==> src/rtl/if_id_stage.sv <==
// IF/ID pipeline register: latches the fetched instruction and PC+PC_INC, and drives the PC write enable.
// Defining IF_ID_FETCH_COUNT_EN adds a fetch_count output that the debug unit reads.
module if_id_stage #(
    parameter logic [31:0] PC_INC      = 32'd1,
    parameter logic [31:0] RESET_PC    = 32'hFFFF_FFFF,
    parameter logic [31:0] HALT_OPCODE = 32'hFFFF_FFFF
) (
    input  logic        clk,
    input  logic        rst,
    input  logic        en,
    input  logic        stall,
    input  logic        flush,
    input  logic [31:0] pc_in,
    input  logic [31:0] instr_in,
    output logic [31:0] instr_out,
    output logic [31:0] pc_next_out,
    output logic        valid_out,
    output logic        halted,
    output logic        pc_write
`ifdef IF_ID_FETCH_COUNT_EN
   ,output logic [31:0] fetch_count
`endif
);

    typedef enum logic {
        ST_RUN    = 1'b0,
        ST_HALTED = 1'b1
    } state_t;

    state_t state;
    logic   bubble;
    logic   halt_fetch;
    logic   load;

    assign bubble     = (pc_in == RESET_PC);
    assign halt_fetch = (state == ST_RUN) && !bubble && (instr_in == HALT_OPCODE);
    assign load       = en && !flush && (state == ST_RUN) && !stall;
    assign halted     = (state == ST_HALTED);

    // Not gated by en: the PC register applies the debug enable itself.
    assign pc_write = (state == ST_RUN) && (flush || !stall) && !(halt_fetch && !flush);

    // NOTE: sequential state uses non-blocking assignments so every register samples pre-edge values.
    always_ff @(posedge clk) begin
        if (!rst) begin
            instr_out   <= '0;
            pc_next_out <= '0;
            valid_out   <= 1'b0;
            state       <= ST_RUN;
        end else if (en) begin
            if (flush) begin
                // Also cancels a wrong-path HALT; pc_next_out deliberately holds.
                instr_out <= '0;
                valid_out <= 1'b0;
                state     <= ST_RUN;
            end else if (state == ST_HALTED) begin
                instr_out <= '0;
                valid_out <= 1'b0;
            end else if (!stall) begin
                instr_out   <= bubble ? 32'd0 : instr_in;
                valid_out   <= !bubble;
                pc_next_out <= pc_in + PC_INC;
                if (halt_fetch)
                    state <= ST_HALTED;
            end
        end
    end

`ifdef IF_ID_FETCH_COUNT_EN
    always_ff @(posedge clk) begin
        if (!rst)
            fetch_count <= '0;
        else if (load && !bubble)
            fetch_count <= fetch_count + 32'd1;
    end
`endif

endmodule

==> config.mk <==
export PLATFORM = asap7
export DESIGN_NAME = if_id_stage
export DESIGN_NICKNAME = d
export VERILOG_FILES = /design/src/rtl/if_id_stage.sv
export SDC_FILE = /design/constraint.sdc
export NUM_CORES = 1
export LEC_CHECK = 0
export ABC_AREA = 1
export BUFFER_PORTS_ARGS = -buffer_cell BUFx4_ASAP7_75t_R
export CAP_MARGIN = 20
export CORE_UTILIZATION = 45
export CORNER = BC
export CTS_BUF_LIST = BUFx4_ASAP7_75t_R BUFx8_ASAP7_75t_R
export CTS_CLUSTER_DIAMETER = 25
export CTS_CLUSTER_SIZE = 30
export DETAILED_ROUTE_END_ITERATION = 6
export PLACE_DENSITY_LB_ADDON = 0.3
export SLEW_MARGIN = 30
export SYNTH_ARGS = -nofsm -noshare
export SYNTH_HDL_FRONTEND = slang
export SYNTH_SLANG_ARGS = --single-unit
==> constraint.sdc <==
# times in ps, capacitances in fF
create_clock -name clk -period 510 [get_ports clk]
set_input_delay 102 -clock clk [delete_from_list [all_inputs] [get_ports clk]]
set_output_delay 102 -clock clk [all_outputs]
set_load 3 [all_outputs]
==> results of run 1 <==
## state kept, by name, indices dropped and copies added (netlist names)
signal / count
pc_next_out: 32
instr_out: 32
halted: 1
valid_out: 1
## synthesized netlist by cell type
master / number / area share
INVx2: 1 / 0.00090
NOR2x2: 5 / 0.011
NOR2x1: 24 / 0.033
OA211x2: 1 / 0.0018
OR2x4: 1 / 0.0018
XOR2x2: 23 / 0.057
OAI21x1: 1 / 0.0018
AND4x1: 6 / 0.0095
AOI21x1: 43 / 0.078
BUFx12f: 3 / 0.012
AND2x2: 14 / 0.019
XNOR2x2: 6 / 0.015
OA21x2: 43 / 0.068
INVx1: 78 / 0.053
NAND3x2: 30 / 0.14
NAND3x1: 12 / 0.030
NAND2x2: 6 / 0.014
BUFx5: 3 / 0.0054
OR4x1: 2 / 0.0032
AND3x1: 11 / 0.015
NOR3x1: 2 / 0.0050
AO21x1: 14 / 0.019
NAND2x1: 71 / 0.096
BUFx2: 16 / 0.018
DFFHQNx1: 66 / 0.30
## stage by stage
step,std cells,worst slack [ps],power (mW),instance area [um2]
3_3_place_gp,688,157.4,0.3443,79.24
4_1_cts,703,155.9,0.4842,80.92
5_1_grt,703,149.0,0.4942,80.92
2_1_floorplan,482,203.0,0.2959,64.56
3_5_place_dp,688,155.9,0.3449,79.24
6_report,703,155.1,0.4810,80.92
## power breakdown
part,total [mW],switching [mW],internal (mW)
combinational,0.128,0.0684,0.0601
sequential,0.209,0.00293,0.206
clock,0.143,0.0689,0.0745
## cell type report
class                           count  area [um2]  area share
Clock inverter                      2      0.1312    0.001622
Multi-Input combinational cell    315       39.54      0.4886
Clock buffer                       13       1.545     0.01910
Inverter                           79       3.499     0.04324
Tap cell                           88       2.566     0.03171
Timing Repair Buffer              140       14.39      0.1778
Sequential cell                    66       19.25      0.2378
## metal layers
layer  wire (um)  track usage  up-vias
M5            72      0.03753        0
M2           507       0.1890     2305
M1             -            -     1751
M6             0            0        0
M4           111      0.02594       83
M7             0            0        -
M3           578       0.1547      240
## placed cells by master (no fill, tap or decap)
master,count
NOR2x1,24
INVx1,76
BUFx4,145
NOR2x2,5
XOR2x2,23
NAND2x1,71
XNOR2x2,6
OAI21x1,1
OR2x4,1
NAND3x1,12
OA211x2,1
BUFx6f,3
DFFHQNx1,66
AND4x1,6
NAND2x2,6
AO21x1,14
NAND3x2,30
NOR3x1,2
INVx2,4
BUFx8,3
AND3x1,11
INVx3,1
OR4x1,2
OA21x2,43
AND2x2,14
BUFx3,2
AOI21x1,43
## logic make-up (layout without fill, tap and decap cells)
logic type / count (synthesis) / count (layout)
AO/OA/AOI/OAI: 102 / 102
buffers and inverters: 101 / 234
flip-flops: 66 / 66
AND/OR/NAND/NOR: 184 / 184
XOR/XNOR: 29 / 29
## worst max-delay path by stage
stage             start            end  slack (ps)  cells past startpoint
3_3_place_gp   pc_in[0]       pc_write         157                      9
2_1_floorplan  pc_in[0]       pc_write         203                      7
6_report       pc_in[0]       pc_write         155                      9
3_5_place_dp   pc_in[0]  instr_out[27]         156                     11
5_1_grt        pc_in[0]       pc_write         149                      9
4_1_cts        pc_in[0]       pc_write         156                      9
==> flow_metrics.env, run 1 <==
export IMPL_cts_tree="built"
export IMPL_synth_nets=551
export IMPL_hold_depth=1
export IMPL_r2r_slack_ps=210
export IMPL_diodes=0
export IMPL_leakage_nw=53.89
export IMPL_fillerInstances=771
export IMPL_grt_max_degree=44
export IMPL_status="complete, no violations"
export IMPL_rows=44
export IMPL_synth_seq_area_share=0.2981
export IMPL_clock_path_buffers=2
export IMPL_powerDensity_nw_per_um2=5944
export IMPL_ys_seq_elements=66
export IMPL_crit_type="primary input to primary output"
export IMPL_grt_pass1_vias=4433
export IMPL_hpwl_um=998.2
export IMPL_wl_per_cell_um=1.805
export IMPL_min_path_type="register to register"
export IMPL_skew_ps=2.098
export IMPL_root_buffer="BUFx4"
export IMPL_drv_cap=0
export IMPL_cts_sinks=66
export IMPL_fmax_mhz=2817
export IMPL_layout_drive_gt1_share=0.4667
export IMPL_wirelength_mm=1.269
export IMPL_drt_pass1_iterations=3
export IMPL_cpMaxStageDelayCell="BUFx4"
export IMPL_dr_first_iter_drc_count=71
export IMPL_port_buffers=135
export IMPL_hold_violations=0
export IMPL_slew_headroom=0.4051
export IMPL_layout_nets=680
export IMPL_min_period_ps=354.9
export IMPL_cp_top_family="simple AND/OR/NAND/NOR gates"
export IMPL_clkTransAtPathRegs_ps=16
export IMPL_synth_warnings=1
export IMPL_grtUsageTotal=0.08316
export IMPL_ir_drop_mv=1.617
export IMPL_crit_chain="BUFx4, NAND2x2, NOR2x2, NAND2x2, NOR2x2, NAND2x2, NOR2x2, OA21x2, BUFx4"
export IMPL_synthXorXnorAreaFrac=0.07204
export IMPL_avgSynthCellArea_um2=0.1339
export IMPL_cts_hold_buf=0
export IMPL_grt_overflow=0
export IMPL_rsz0062_at_grt="no"
export IMPL_cts_setup_buffers=0
export IMPL_cts_resized=0
export IMPL_cp_end_kind="primary output"
export IMPL_gp_congestion=0.5441
export IMPL_min_from="pc_next_out[0]"
export IMPL_drc=0
export IMPL_area_delta_synth_final_pct=25.34
export IMPL_min_period_over_period=0.6959
export IMPL_crit_arrival_ps=253
export IMPL_rr_worst_depth=8
export IMPL_die_h_um=13.98
export IMPL_num_io_pins=136
export IMPL_numCtsBuffers=9
export IMPL_start_util=0.4554
export IMPL_required_ps=408
export IMPL_vias=4379
export IMPL_synth_compound_area_frac=0.1682
export IMPL_synth_comb_area_leader="simple AND/OR/NAND/NOR gates"
export IMPL_insertion_delay_ps=46
export IMPL_die_w_um=13.98
export IMPL_core_area_um2=141.8
export IMPL_worstPathMaxFanout=4
export IMPL_die_area_um2=195.4
export IMPL_syn_cell_area_um2=64.56
export IMPL_antenna_left=0
export IMPL_final_util=0.5708
export IMPL_hold_ws_ps=37.64
export IMPL_grt_pass1_wl_mm=2.078
export IMPL_min_to="pc_next_out[0]"
export IMPL_worst_r2r_endpoint="pc_next_out[11]"
export IMPL_slew_violations=0
export IMPL_synthSimpleGateAreaFrac=0.3722
export IMPL_finalSetupViolCount=0
export IMPL_viasPerCell=6.229
export IMPL_critPathBufInv=2
export IMPL_syn_inst=482
export IMPL_r2r_start="halted"
export IMPL_htree_levels=3
export IMPL_tightest_slew_ps=190.4
export IMPL_slowest_delay_ps=20
export IMPL_ys_types=25
export IMPL_cp_start_kind="primary input"
export IMPL_synth_adder_area_share=0
export IMPL_tns_ps=0
Note: power is estimated with default switching activity, not from simulation.
==> inputs of run 2 (changes only) <==
clock period = 290 ps   (was 510 ps; I/O delays follow)
==> flow_metrics.env, run 2 (same netlist as run 1, synthesis figures left out) <==
export IMPL_wl_per_cell_um=1.825
export IMPL_htree_levels=3
export IMPL_finalWorstSetupSlack_ps=23.14
export IMPL_m4_length_um=112
export IMPL_worst_r2r_endpoint="pc_next_out[13]"
export IMPL_r2r_slack_ps=92
export IMPL_min_period_ps=266.9
export IMPL_diodes=0
export IMPL_cts_resized=0
export IMPL_skew_ps=2.423
export IMPL_clock_path_buffers=2
export IMPL_insertion_delay_ps=46
export IMPL_hpwl_mm=1.021
export IMPL_vias=4370
export IMPL_r2r_start="halted"
export IMPL_dp_cells=693
export IMPL_status="complete, no violations"
export IMPL_port_buffers=135
export IMPL_drc=0
export IMPL_rsz0062_at_grt="no"
export IMPL_cts_tree="built"
export IMPL_final_instance_count_excl_fill=708
export IMPL_rows=44
export IMPL_drv_cap=0
export IMPL_slowest_delay_ps=20
export IMPL_final_util=0.5733
export IMPL_required_ps=232
export IMPL_ir_drop_mv=2.628
export IMPL_root_buffer="BUFx4"
export IMPL_antenna_left=0
export IMPL_place_ws_ps=23.54
export IMPL_leakage_nw=54.21
export IMPL_finalSetupViolCount=0
export IMPL_crit_chain="BUFx4, NAND2x2, NOR2x2, NAND2x2, NOR2x2, NAND2x2, NOR2x2, OA21x2, BUFx4"
export IMPL_crit_type="primary input to primary output"
export IMPL_reg_top3="instr_out: 32 flops, pc_next_out: 32 flops"
export IMPL_cts_hold_buf=0
export IMPL_cts_setup_buffers=0
export IMPL_cp_start_kind="primary input"
export IMPL_num_io_pins=136
export IMPL_min_path_type="primary input to register"
export IMPL_grt_overflow=0
export IMPL_min_to="halted"
export IMPL_min_from="en"
export IMPL_fmax_mhz=3747
export IMPL_total_power_mw=0.8316
export IMPL_slew_violations=0
export IMPL_grt_pass1_wl_mm=2.081
export IMPL_grt_pass1_vias=4451
export IMPL_cp_end_kind="primary output"
export IMPL_rr_worst_depth=7
export IMPL_wirelength_mm=1.292
export IMPL_slew_headroom=0.7620
export IMPL_start_util=0.4554
export IMPL_grtUsageTotal=0.08413
export IMPL_crit_arrival_ps=209
export IMPL_min_period_over_period=0.9202
export IMPL_powerDensity_nw_per_um2=10230
export IMPL_hold_violations=0
export IMPL_tightest_slew_ps=76.15
export IMPL_gp_congestion=0.5534
export IMPL_cpMaxStageDelayCell="BUFx4"
export IMPL_layout_common_cells="BUFx4, INVx1, NAND2x1"
export IMPL_clkTransAtPathRegs_ps=16
export IMPL_grt_max_degree=33
export IMPL_route_m3_wl_um=599
export IMPL_layout_commonest_cell="BUFx4"
export IMPL_layout_nets=685
export IMPL_viasPerCell=6.172
export IMPL_die_h_um=13.98
export IMPL_die_area_um2=195.4
export IMPL_cts_sinks=66
export IMPL_tns_ps=0
export IMPL_dr_first_iter_drc_count=45
export IMPL_numCtsBuffers=9
export IMPL_die_w_um=13.98
export IMPL_layout_drive_gt1_share=0.4710
export IMPL_area_delta_synth_final_pct=25.90
export IMPL_crit_path_start="pc_in[0]"
export IMPL_worstPathMaxFanout=4
export IMPL_core_area_um2=141.8
export IMPL_hold_depth=3
export IMPL_wirelength_m2_um=503
export IMPL_drt_pass1_iterations=3
[run 2: cell count changes in the layout (fill, tap and decap cells not counted)]
cell    delta
BUFx6f     +1
BUFx3      +4
BUFx8      -1
INVx3      -1
INVx2      +2
[run 2: layout make-up]
class                   instances  area, um2
inverters                      79      3.499
multi-input cells             315      39.54
repair buffers                145      14.89
well taps                      88      2.566
clock buffers                  12      1.371
flip-flops and latches         66      19.25
clock inverters                 3     0.1750
fillers                       767      60.49
[run 2: power breakdown]
part | switching (mW) | leakage, nW | internal, mW
clock network | 0.121 | 1.16 | 0.116
logic | 0.121 | 42.3 | 0.106
registers | 0.00512 | 10.8 | 0.363
[run 2: layer usage]
| layer | global-route usage | vias up | part of all wire |
|---|---|---|---|
| M2 | 0.1811 | 2309 | 0.39 |
| M4 | 0.03002 | 83 | 0.087 |
| M6 | 0 | 0 | 0 |
| M3 | 0.1616 | 216 | 0.46 |
| M1 | - | 1762 | - |
| M7 | 0 | - | 0 |
| M5 | 0.03860 | 0 | 0.059 |
[run 2: worst max path at each step]
stage	depth (start not counted)	end
after floorplan	7	pc_write
after global placement	9	pc_write
after detailed placement	9	pc_write
after CTS	9	pc_write
after global routing	9	pc_write
final	9	pc_write
[run 2: through the flow]
step	cell area (um2)	hold WS, ps
floorplan	64.56	35.13
global placement	79.74	36.40
detailed placement	79.74	37.25
CTS	81.28	28.08
global route	81.28	28.35
finish	81.28	30.16
[run 2: critical path: cells and delay by family]
kind / cells / cell delay, ps
and+or+nand+nor: 6 / 89
buffers and inverters: 2 / 38
AOI/OAI and AO/OA: 1 / 19
==> inputs of run 3 (changes only) <==
clock period = 271 ps   (was 290 ps; I/O delays follow)
==> flow_metrics.env, run 3 (same netlist as run 1, synthesis figures left out) <==
export IMPL_wirelength_m2_um=505
export IMPL_cp_end_kind="primary output"
export IMPL_worst_r2r_endpoint="valid_out"
export IMPL_clock_path_buffers=2
export IMPL_layout_drive_gt1_share=0.4710
export IMPL_crit_path_start="pc_in[0]"
export IMPL_min_period_over_period=0.9562
export IMPL_layout_common_cells="BUFx4, INVx1, NAND2x1"
export IMPL_pwr_share_clk=0.304
export IMPL_crit_arrival_ps=205
export IMPL_leakage_nw=54.46
export IMPL_rows=44
export IMPL_insertion_delay_ps=46
export IMPL_die_w_um=13.98
export IMPL_status="complete, no violations"
export IMPL_core_area_um2=141.8
export IMPL_slowest_delay_ps=20
export IMPL_gp_congestion=0.5590
export IMPL_p_sw_mw=0.2655
export IMPL_cts_tree="built"
export IMPL_r2r_start="halted"
export IMPL_fillerInstances=769
export IMPL_layout_nets=685
export IMPL_cts_sinks=66
export IMPL_num_io_pins=136
export IMPL_slew_headroom=0.7126
export IMPL_drv_cap=0
export IMPL_numCtsBuffers=9
export IMPL_wirelength_mm=1.290
export IMPL_cts_resized=0
export IMPL_wl_per_cell_um=1.822
export IMPL_drt_pass1_iterations=3
export IMPL_r2r_slack_ps=68
export IMPL_crit_chain="BUFx4, NAND2x2, NOR2x2, NAND2x2, NOR2x2, NAND2x2, NOR2x2, OA21x2, BUFx4"
export IMPL_cp_start_kind="primary input"
export IMPL_fmax_mhz=3859
export IMPL_start_util=0.4554
export IMPL_grt_pass1_wl_mm=2.081
export IMPL_tns_ps=0
export IMPL_grt_max_degree=34
export IMPL_finalSetupViolCount=0
export IMPL_min_period_ps=259.1
export IMPL_dp_cells=693
export IMPL_drc=0
export IMPL_rsz0062_at_grt="no"
export IMPL_dr_first_iter_drc_count=51
export IMPL_p_comb_frac=0.266
export IMPL_hpwl_mm=1.024
export IMPL_p_sw_frac=0.2903
export IMPL_htree_levels=3
export IMPL_slew_violations=0
export IMPL_worstPathMaxFanout=4
export IMPL_port_buffers=135
export IMPL_root_buffer="BUFx4"
export IMPL_endpoint="pc_write"
export IMPL_crit_type="primary input to primary output"
export IMPL_hold_ws_ps=25.38
export IMPL_vias=4348
export IMPL_grt_pass1_vias=4463
export IMPL_skew_ps=2.374
export IMPL_required_ps=217
export IMPL_final_instance_count_excl_fill=708
export IMPL_p_int_mw=0.6488
export IMPL_area_delta_synth_final_pct=26.29
export IMPL_cpMaxStageDelayCell="BUFx4"
export IMPL_grt_overflow=0
export IMPL_m4_length_um=100
export IMPL_die_h_um=13.98
export IMPL_seqPwrFrac=0.430
export IMPL_clkTransAtPathRegs_ps=16
export IMPL_ir_drop_mv=3.029
export IMPL_viasPerCell=6.141
export IMPL_min_path_type="primary input to register"
export IMPL_route_m3_wl_um=617
export IMPL_cts_setup_buffers=0
export IMPL_rr_worst_depth=7
export IMPL_hold_violations=0
export IMPL_grtUsageTotal=0.08372
export IMPL_die_area_um2=195.4
export IMPL_layout_commonest_cell="BUFx4"
export IMPL_cts_hold_buf=0
export IMPL_powerDensity_nw_per_um2=11210
export IMPL_diodes=0
export IMPL_antenna_left=0
export IMPL_tightest_slew_ps=91.97
export IMPL_reg_top3="instr_out: 32 flops, pc_next_out: 32 flops"
==> run 3: changes by cell type in the layout (fill, tap and decap cells not counted), sizes merged <==
cell  previous run  this run
BUF            157       158
INV             82        81
==> run 3: worst max-delay path: cells and delay by family <==
kind / cells / cell delay (ps)
compound gates: 1 / 20
buf+inv: 2 / 38
simple gates: 6 / 89
==> run 3: worst min path at each step <==
stage,start,slack (ps),cells past startpoint,to
6_report,en,25,3,halted
5_1_grt,en,23,3,halted
4_1_cts,en,24,3,halted
3_5_place_dp,pc_next_out[0],37,1,pc_next_out[0]
3_3_place_gp,pc_next_out[0],36,1,pc_next_out[0]
2_1_floorplan,pc_next_out[0],35,1,pc_next_out[0]
==> run 3: per-stage QoR <==
stage                     power (mW)    util  area (um2)  setup WS, ps
after floorplan               0.5568       -       64.56         57.37
after global placement        0.6495  0.5628       79.80         13.94
after detailed placement      0.6504  0.5628       79.80         12.79
after CTS                     0.9212  0.5751       81.53         12.61
after global routing          0.9408  0.5751       81.53         7.602
final                         0.9144  0.5751       81.53         11.86
==> run 3: area by class of cell <==
cell class / instances / area [um2] / area share
multi-input cells: 315 / 39.54 / 0.4850
clock inverters: 2 / 0.1166 / 0.001431
clock buffers: 13 / 1.618 / 0.01985
repair buffers: 145 / 14.94 / 0.1833
flip-flops and latches: 66 / 19.25 / 0.2361
inverters: 79 / 3.499 / 0.04292
well taps: 88 / 2.566 / 0.03147
==> run 3: power groups by stage <==
stage / Sequential [mW] / Combinational, mW / Clock, mW
2_1_floorplan: 0.406 / 0.151 / 0
3_3_place_gp: 0.406 / 0.243 / 0
3_5_place_dp: 0.406 / 0.244 / 0
4_1_cts: 0.394 / 0.245 / 0.283
5_1_grt: 0.394 / 0.253 / 0.294
6_report: 0.393 / 0.243 / 0.278
==> run 3: routing by layer <==
layer,GRT usage,vias to the layer above,part of all wire
M1,-,1760,-
M2,0.1755,2286,0.39
M3,0.1676,221,0.48
M4,0.02880,81,0.078
M5,0.03562,0,0.051
M6,0,0,0
M7,0,-,0
